==> src/rtl/pulse_to_level_if.sv <==
// pulse_to_level_if
//   Groups the event input, acknowledge and the three level outputs of
//   pulse_to_level so the converter can be wired as one bundle.
//   master : event producer / consumer of the levels (drives pulse_in, ack_in)
//   slave  : the pulse_to_level block itself (drives the level outputs)
interface pulse_to_level_if;
  logic pulse_in;
  logic ack_in;
  logic level_toggle_out;
  logic level_stretched_out;
  logic level_latched_out;
  logic pulse_ignored_out;

  modport master (
    output pulse_in,
    output ack_in,
    input  level_toggle_out,
    input  level_stretched_out,
    input  level_latched_out,
    input  pulse_ignored_out
  );

  modport slave (
    input  pulse_in,
    input  ack_in,
    output level_toggle_out,
    output level_stretched_out,
    output level_latched_out,
    output pulse_ignored_out
  );
endinterface

==> src/rtl/pulse_to_level.sv <==
// pulse_to_level
//   Turns one-cycle event pulses back into levels:
//     - a toggle level that inverts once per pulse,
//     - a stretched level held high for STRETCH_LENGTH cycles per accepted pulse,
//     - a sticky latched level held until acknowledged.
//   All outputs are registered; a pulse sampled in cycle N shows in cycle N+1.
//
// Ports
//   clock : rising-edge clock
//   clear : synchronous active-high reset, overrides every other input
//   bus   : pulse_to_level_if.slave
//             pulse_in            event pulse, each high cycle is one pulse
//             ack_in              clears level_latched_out
//             level_toggle_out    inverts on every pulse
//             level_stretched_out high for STRETCH_LENGTH cycles after an accepted pulse
//             level_latched_out   set by pulse, cleared by ack (set wins)
//             pulse_ignored_out   one-cycle flag for a pulse dropped during a stretch
//                                 (only possible with RETRIGGER = 0)
//
// Parameters
//   STRETCH_LENGTH : 1..65535 cycles of stretched output per accepted pulse
//   RETRIGGER      : 1 = pulse during stretch reloads the count, 0 = ignored
//   TOGGLE_INITIAL : reset value of level_toggle_out
module pulse_to_level #(
  parameter int unsigned STRETCH_LENGTH = 4,
  parameter logic        RETRIGGER      = 1'b1,
  parameter logic        TOGGLE_INITIAL = 1'b0
) (
  input  logic                   clock,
  input  logic                   clear,
  pulse_to_level_if.slave        bus
);

  localparam int unsigned     CW   = $clog2(STRETCH_LENGTH + 1);
  localparam logic [CW-1:0]   LOAD = CW'(STRETCH_LENGTH);
  localparam logic [CW-1:0]   ONE  = CW'(1);

  localparam logic [0:0] IDLE    = 1'b0;
  localparam logic [0:0] STRETCH = 1'b1;

  logic [0:0]    state_q;
  logic [0:0]    state_d;
  logic [CW-1:0] count_q;
  logic [CW-1:0] count_d;
  logic          ignored_d;

  logic toggle_q;
  logic stretched_q;
  logic latched_q;
  logic ignored_q;

  // Stretch FSM next-state. The counter saturates at zero and a reload
  // always writes the full STRETCH_LENGTH.
  always_comb begin
    state_d   = state_q;
    count_d   = count_q;
    ignored_d = 1'b0;
    case (state_q)
      IDLE: begin
        if (bus.pulse_in) begin
          count_d = LOAD;
          state_d = STRETCH;
        end
      end
      STRETCH: begin
        if (bus.pulse_in && RETRIGGER) begin
          count_d = LOAD;
        end else begin
          if (count_q != '0) begin
            count_d = count_q - ONE;
          end
          if (count_q <= ONE) begin
            state_d = IDLE;
          end
          ignored_d = bus.pulse_in && !RETRIGGER;
        end
      end
      default: begin
        state_d = IDLE;
        count_d = '0;
      end
    endcase
  end

  always_ff @(posedge clock) begin
    if (clear) begin
      state_q     <= IDLE;
      count_q     <= '0;
      toggle_q    <= TOGGLE_INITIAL;
      stretched_q <= 1'b0;
      latched_q   <= 1'b0;
      ignored_q   <= 1'b0;
    end else begin
      state_q     <= state_d;
      count_q     <= count_d;
      // Registered copy of "next counter nonzero" so the output equals
      // (counter != 0) without a decode after the flops.
      stretched_q <= (count_d != '0);
      ignored_q   <= ignored_d;
      if (bus.pulse_in) begin
        toggle_q <= ~toggle_q;
      end
      // Set has priority over ack so a simultaneous event is not lost.
      if (bus.pulse_in) begin
        latched_q <= 1'b1;
      end else if (bus.ack_in) begin
        latched_q <= 1'b0;
      end
    end
  end

  assign bus.level_toggle_out    = toggle_q;
  assign bus.level_stretched_out = stretched_q;
  assign bus.level_latched_out   = latched_q;
  assign bus.pulse_ignored_out   = ignored_q;

endmodule

==> src/flat_wrapper.sv <==
// flat-port wrapper written by rule: the top's interface ports become plain ports
module pulse_to_level_flat 
#(
  parameter int unsigned STRETCH_LENGTH = 4,
  parameter logic        RETRIGGER      = 1'b1,
  parameter logic        TOGGLE_INITIAL = 1'b0
)
  (clock, clear, bus_pulse_in, bus_ack_in, bus_level_toggle_out, bus_level_stretched_out, bus_level_latched_out, bus_pulse_ignored_out);
  pulse_to_level_if bus_i ();
  input  logic clock;
  input  logic clear;
  input wire logic [$bits(bus_i.pulse_in)-1:0] bus_pulse_in;
  input wire logic [$bits(bus_i.ack_in)-1:0] bus_ack_in;
  output wire logic [$bits(bus_i.level_toggle_out)-1:0] bus_level_toggle_out;
  output wire logic [$bits(bus_i.level_stretched_out)-1:0] bus_level_stretched_out;
  output wire logic [$bits(bus_i.level_latched_out)-1:0] bus_level_latched_out;
  output wire logic [$bits(bus_i.pulse_ignored_out)-1:0] bus_pulse_ignored_out;
  assign bus_i.pulse_in = bus_pulse_in;
  assign bus_i.ack_in = bus_ack_in;
  assign bus_level_toggle_out = bus_i.level_toggle_out;
  assign bus_level_stretched_out = bus_i.level_stretched_out;
  assign bus_level_latched_out = bus_i.level_latched_out;
  assign bus_pulse_ignored_out = bus_i.pulse_ignored_out;
  pulse_to_level #(.STRETCH_LENGTH(STRETCH_LENGTH), .RETRIGGER(RETRIGGER), .TOGGLE_INITIAL(TOGGLE_INITIAL)) u_core (.clock(clock), .clear(clear), .bus(bus_i));
endmodule
==> config.mk <==
export PLATFORM = asap7
export DESIGN_NAME = pulse_to_level_flat
export DESIGN_NICKNAME = d
export VERILOG_FILES = /design/src/rtl/pulse_to_level_if.sv /design/src/rtl/pulse_to_level.sv /design/src/flat_wrapper.sv
export SDC_FILE = /design/constraint.sdc
export NUM_CORES = 1
export LEC_CHECK = 0
export BUFFER_PORTS_ARGS = -buffer_cell BUFx2_ASAP7_75t_R
export CORE_AREA = 1.5 1.5 5.6 5.8
export CORNER = WC
export DETAILED_ROUTE_END_ITERATION = 6
export DIE_AREA = 0 0 7.1 7.3
export HOLD_SLACK_MARGIN = 6.0
export PLACE_DENSITY_LB_ADDON = 0.12
export SETUP_SLACK_MARGIN = 40.0
export SKIP_LAST_GASP = 1
export SLEW_MARGIN = 30
export SYNTH_ARGS = -nofsm -noshare
export SYNTH_HDL_FRONTEND = slang
export SYNTH_SLANG_ARGS = --single-unit
export TNS_END_PERCENT = 30
==> constraint.sdc <==
# times in ps, capacitances in fF
create_clock -name clock -period 440 [get_ports clock]
set_input_delay 88 -clock clock [delete_from_list [all_inputs] [get_ports clock]]
set_output_delay 88 -clock clock [all_outputs]
set_load 1 [all_outputs]
==> results of run 1 <==
## cell families (layout without fill, tap and decap cells)
group                  Yosys count  count (layout)  synth area share
AO/OA/AOI/OAI                    8               8            0.1923
XOR/XNOR                         1               1           0.03526
buffers and inverters           13              19            0.1699
flip-flops                       7               7            0.4487
other                            1               1          0.009615
AND/OR/NAND/NOR                  7               7            0.1442
## stage by stage
stage	hold WS, ps	cells	power (mW)	utilization	area (um2)
after floorplan	105.2	37	0.02037	-	4.549
after detailed placement	112.0	69	0.02119	0.3351	5.497
after global placement	113.3	69	0.02114	0.3351	5.497
after CTS	77.23	73	0.03339	0.3529	5.788
after global routing	76.44	73	0.03421	0.3529	5.788
final	77.97	73	0.03309	0.3529	5.788
## metal layers
layer,vias to the layer above,track usage,part of all wire
M1,123,-,-
M2,151,0.03153,0.32
M3,16,0.04666,0.51
M4,7,0.02028,0.10
M5,0,0.01696,0.051
M6,0,0,0
M7,-,0,0
## where the power goes
group,switching (mW),internal (mW)
clock network,0.00521,0.00710
logic,0.00168,0.00249
registers,0.000714,0.0158
## sequential cells by signal (all words and copies together), names as in the netlist
signal	cells
u_core.state_q	1
u_core.bus.level_toggle_out	1
u_core.bus.level_stretched_out	1
u_core.bus.level_latched_out	1
u_core.count_q	3
## layout by cell type (no fill, tap or decap)
master    instances
TIELOx1           1
XNOR2x2           1
OA21x2            4
INVx2             1
OA211x2           3
NOR2x1            1
OR4x1             1
INVx1             8
AND2x2            3
AND4x2            1
DFFHQNx1          7
OR3x1             1
AOI21x1           1
BUFx2            10
## path summary, 6_finish.rpt
kind,startpoint,endpoint,slack [ps]
min,bus_ack_in,u_core.bus.level_latched_out,78
max,u_core.bus.level_toggle_out,bus_level_toggle_out,161
min reg2reg,u_core.bus.level_latched_out,u_core.bus.level_latched_out,112
max reg2reg,u_core.count_q[1],u_core.count_q[2],199
## final cells by class
class                   instances  area, um2  share of cell area
tie cells                       1    0.04374            0.007557
flip-flops and latches          7      2.041              0.3526
multi-input cells              16      1.691              0.2922
well taps                      30     0.8748              0.1511
clock buffers                   4     0.2916             0.05038
inverters                       9     0.4082             0.07053
repair buffers                  6     0.4374             0.07557
## critical path, delay by kind of cell (launching register included)
family / cells / cell delay, ps
DFF: 1 / 87
buffers and inverters: 2 / 50
==> metrics.md, run 1 <==
| Metric | Value |
|---|---|
| MaxCap Viol Count | 0 |
| Leakage | 62.20 nW |
| Initial DRC count | 0 |
| Number of cells on the worst reg-to-reg path | 3 |
| Crit end category | primary output |
| Worst slew margin | 0.7744 |
| H-Tree Depth | 1 |
| Vias per std cell | 4.068 |
| Final Hold Viols | 0 |
| Core footprint | 16.40 um2 |
| Final Skew | 2.956 ps |
| CP peak stage delay | 87 ps |
| Ys Warns | 1 |
| Die height | 7.300 um |
| Cell area after synthesis | 4.549 um2 |
| Worst path slowest cell | DFFHQNx1 |
| WL final | 78 um |
| Critical path class | flip-flop to primary output |
| Largest cells by area after synthesis | DFFHQNx1, OA21x2, INVx1, OA211x2, AND2x2 |
| Critical Path Start Type | flip-flop |
| Maximum fanout along the worst path | 2 |
| N_diodes | 0 |
| DRC errors left | 0 |
| Ys async rst share | 0 |
| Yosys top cell area share | 0.4487 |
| Die width | 7.100 um |
| Cell Chain, Critical Path | INVx1 -> BUFx2 |
| RSZ-0062 raised after global routing | false |
| Clk root buf | BUFx2 |
| Main synth FF type | DFFHQNx1 |
| DR WL/cell | 1.068 um |
| Final WS setup | 161.4 ps |
| P&R area growth vs syn | 27.24% |
| NumNets Final | 48 |
| Largest net degree at the start of global routing | 8 |
| Status | finished clean |
| Total grt overflow | 0 |
| Post-DP HPWL | 62.40 um |
| Max frequency | 3589 MHz |
| Global-route wire length before repair | 135 um |
| Hold WC Path Type | input pin to flip-flop |
| Final setup violation count | 0 |
| Post-cts resize count | 0 |
| Tmin final | 278.6 ps |
| Worst-Margin Slew | 72.19 ps |
| Wire length on M4 | 8 um |
| Most common cell in the netlist | INVx1 |
| Pre-CTS setup slack | 191.0 ps |
| Routability Congestion | 0.4662 |
| Starting density of the core | 0.2773 |
| PD cells | 5716 nW/um2 |
| Worst EP required | 352 ps |
| Vias in the first global route | 316 |
| M3 WL | 40 um |
| Filler cell count in the final layout | 104 |
| Cell row count | 15 |
| Post-CTS Setup Repair Bufs | 0 |
| Clock network latency to the later pin of the worst-skew pair | 54 ps |
| Syn_area_per_cell | 0.1229 um2 |
| Most frequent cells after synthesis | INVx1, DFFHQNx1, OA21x2 |
| Total CTS buffers | 3 |
| Peak supply drop | 1162 uV |
| Routed via count | 297 |
| Sequential fraction of the synthesis area | 0.4487 |
| Syn_nets | 41 |
| Drt first pass iters | 1 |
| Share of cells above drive strength 1 | 0.5349 |
| Deepest clock path buffer count | 2 |
| Crit path DAT | 191 ps |
| Io pins | 8 |
| Setup TNS | 0 ps |
| CTS sink cnt | 7 |
| All-Layer GR Usage | 0.02321 |
| Buffers on Ports | 6 |
| Wl on M2 | 25 um |
| Antenna Nets Post-Route | 0 |
| CTS clock-pin slew for the worst setup and hold paths | 22 ps |
| Mapped Cells | 37 |
| Final Cycle Share | 0.6332 |
| Dominant cell type by area after synthesis | DFFHQNx1 |
| Die Footprint | 51.83 um2 |
| CTS tree | done |
| Cell variety after synth | 15 |
| Yosys reg bits | 7 |
| Hold-fix buffer count after cts | 0 |
| Worst hold path cell count | 3 |
| Final max-slew violation count | 0 |
(Power assumes the default switching activity.)
==> run 2, diff against run 1 <==
==> constraint.sdc (replaced) <==
# times in ps, capacitances in fF
create_clock -name clock -period 290 [get_ports clock]
set_input_delay 58 -clock clock [delete_from_list [all_inputs] [get_ports clock]]
set_output_delay 58 -clock clock [all_outputs]
set_load 1 [all_outputs]
==> run 2 against run 1 <==
  * Worst setup slack lost 110 ps
  * Flip-flop and latch count did not move
  * Non-clock buffer count grew 2
  * Final area grew 2.5%
  * Global-route usage about the same
  * Critical path type unchanged
  * Critical endpoint unchanged
  * Largest power group unchanged
==> metrics.md, run 2 (synthesis results as in run 1) <==
| Metric | Value |
|---|---|
| Total CTS buffers | 3 (unchanged) |
| Maximum fanout along the worst path | 2 (unchanged) |
| Pint | 0.03897 mW (+53%) |
| Final max-slew violation count | 0 (unchanged) |
| Clk root buf | BUFx2 |
| Hold WC Path Type | input pin to flip-flop |
| Vias per std cell | 3.933 (-3.3%) |
| Final Skew | 3.565 ps (+0.6091 ps) |
| M3 WL | 36 um (-10%) |
| Setup TNS | 0 ps (unchanged) |
| Worst R2R End | u_core.count_q[2] |
| Share of cells above drive strength 1 | 0.5556 (+0.02067) |
| Clock power frac | 0.379 (+0.007) |
| DR WL/cell | 1.000 um (-6.4%) |
| Wl on M2 | 26 um (+4.0%) |
| Total grt overflow | 0 (unchanged) |
| Commonest non-fill, non-tap cell in the layout | BUFx2 |
| Core footprint | 16.40 um2 (unchanged) |
| Peak supply drop | 1866 uV (+61%) |
| Comb pwr share | 0.135 (+0.008) |
| Wire length on M4 | 6 um (-25%) |
| PD cells | 8659 nW/um2 (+51%) |
| WL final | 75 um (-3.8%) |
| Worst slew margin | 0.7698 (-0.004588) |
| Die Footprint | 51.83 um2 (unchanged) |
| Starting density of the core | 0.2773 (unchanged) |
| H-Tree Depth | 1 (unchanged) |
| NumNets Final | 50 (+4.2%) |
| Critical Path Start Type | flip-flop |
| Most frequent cells in the layout | BUFx2, INVx1, DFFHQNx1 |
| Die width | 7.100 um (unchanged) |
| Final Hold Viols | 0 (unchanged) |
| Hold-fix buffer count after cts | 0 (unchanged) |
| Cell row count | 15 (unchanged) |
| Global-route wire length before repair | 136 um (+0.74%) |
| DRC errors left | 0 (unchanged) |
| Number of flip-flops in the largest register | 3 (unchanged) |
| Tmin final | 243.4 ps |
| Final setup violation count | 0 (unchanged) |
| Initial DRC count | 2 (+2) |
| Final Cycle Share | 0.8394 |
| Routed via count | 295 (-0.67%) |
| Part of the power in registers | 0.486 (-0.014) |
| Largest Register | u_core.count_q |
| Post-Route Utilization | 0.3618 (+0.008889) |
| Worst Path Buf+Inv | 2 (unchanged) |
| Antenna Nets Post-Route | 0 (unchanged) |
| Critical path class | flip-flop to primary output |
| Worst-Margin Slew | 73.66 ps (+1.468 ps) |
| CTS tree | done |
| Clock network latency to the later pin of the worst-skew pair | 56 ps (+2 ps) |
| Vias in the first global route | 305 (-3.5%) |
| Switching power total | 0.01235 mW (+62%) |
| N_diodes | 0 (unchanged) |
| Max frequency | 4108 MHz |
| Post-cts resize count | 0 (unchanged) |
| Sw frac | 0.2404 (+0.01034) |
| Buffers on Ports | 6 (unchanged) |
| Critical path's top delay family | flip-flops |
| Io pins | 8 (unchanged) |
| CTS sink cnt | 7 (unchanged) |
| Leakage | 64.17 nW (+3.2%) |
| Worst path slowest cell | DFFHQNx1 |
| WP depth | 2 (unchanged) |
| RR Startpoint | u_core.count_q[1] |
| Die height | 7.300 um (unchanged) |
| Worst EP required | 232 ps (-120 ps) |
| Post-DP HPWL | 56.80 um (-9.0%) |
| CTS clock-pin slew for the worst setup and hold paths | 23 ps (about the same) |
| RSZ-0062 raised after global routing | true |
| Routability Congestion | 0.4585 (-1.7%) |
| Cell Chain, Critical Path | INVx1 -> BUFx2 |
| CP Launch Point | u_core.bus.level_toggle_out |
| Crit path DAT | 185 ps (-5 ps) |
| Largest net degree at the start of global routing | 8 (unchanged) |
| P&R area growth vs syn | 30.45% |
| MaxCap Viol Count | 0 (unchanged) |
| Crit path to | bus_level_toggle_out |
| Number of cells on the worst reg-to-reg path | 3 (unchanged) |
| Deepest clock path buffer count | 2 (unchanged) |
| Reg-to-reg setup timing slack | 57 ps (-143 ps) |
| Status | finished clean |
| Crit end category | primary output |
| Drt first pass iters | 2 (+1) |
| CP peak stage delay | 83 ps (-4 ps) |
| All-Layer GR Usage | 0.02321 (about the same) |
| Worst Hold Slack | 46.79 ps (-31.18 ps) |
-- run 2: cell types whose count changed in the layout (fill, tap and decap cells not counted), sizes merged --
cell / previous run / this run
BUF: 10 / 12
-- run 2: how the worst min path moves through the flow --
| stage | from | to | slack, ps | depth (start not counted) |
|---|---|---|---|---|
| final | bus_ack_in | u_core.bus.level_latched_out | 47 | 3 |
| after global routing | bus_ack_in | u_core.bus.level_latched_out | 44 | 3 |
| after CTS | bus_ack_in | u_core.bus.level_latched_out | 46 | 3 |
| after detailed placement | bus_ack_in | u_core.bus.level_latched_out | 110 | 3 |
| after global placement | bus_ack_in | u_core.bus.level_latched_out | 108 | 3 |
| after floorplan | bus_pulse_in | u_core.bus.level_latched_out | 75 | 1 |
-- run 2: metal layers --
layer / GRT usage / part of all wire
M7: 0 / 0
M4: 0.01541 / 0.080
M3: 0.03972 / 0.48
M2: 0.04062 / 0.35
M6: 0 / 0
M5: 0.02036 / 0.067
-- run 2: layout make-up --
class | count | area (um2)
Fill cell | 86 | 10.47
Sequential cell | 7 | 2.041
Multi-Input combinational cell | 16 | 1.691
Tap cell | 30 | 0.8748
Timing Repair Buffer | 8 | 0.5832
Inverter | 9 | 0.4082
Clock buffer | 4 | 0.2916
Tie cell | 1 | 0.04374
-- run 2: what timing repair did --
action	CTS	global route
setup buffers	1	1
cloned	0	0
setup endpoints to repair	1	2
-- run 2: through the flow --
stage,worst slack (ps),power (mW),area (um2),instances
6_report,46.57,0.05139,5.934,75
5_1_grt,35.56,0.05349,5.934,75
3_5_place_dp,54.52,0.03205,5.497,69
3_3_place_gp,56.74,0.03201,5.497,69
4_1_cts,41.21,0.05169,5.861,74
2_1_floorplan,38.69,0.03089,4.564,37
-- run 2: power by group through the flow --
stage	clock, mW	combinational, mW	sequential (mW)
final	0.0195	0.00696	0.0250
after global placement	0	0.00634	0.0257
after detailed placement	0	0.00634	0.0257
after floorplan	0	0.00532	0.0256
after global routing	0.0211	0.00742	0.0250
after CTS	0.0199	0.00678	0.0250
-- run 2: tightest hold or removal path, stage by stage --
cell	delay, ps
BUFx2	19
NOR2x1	11
OA21x2	34
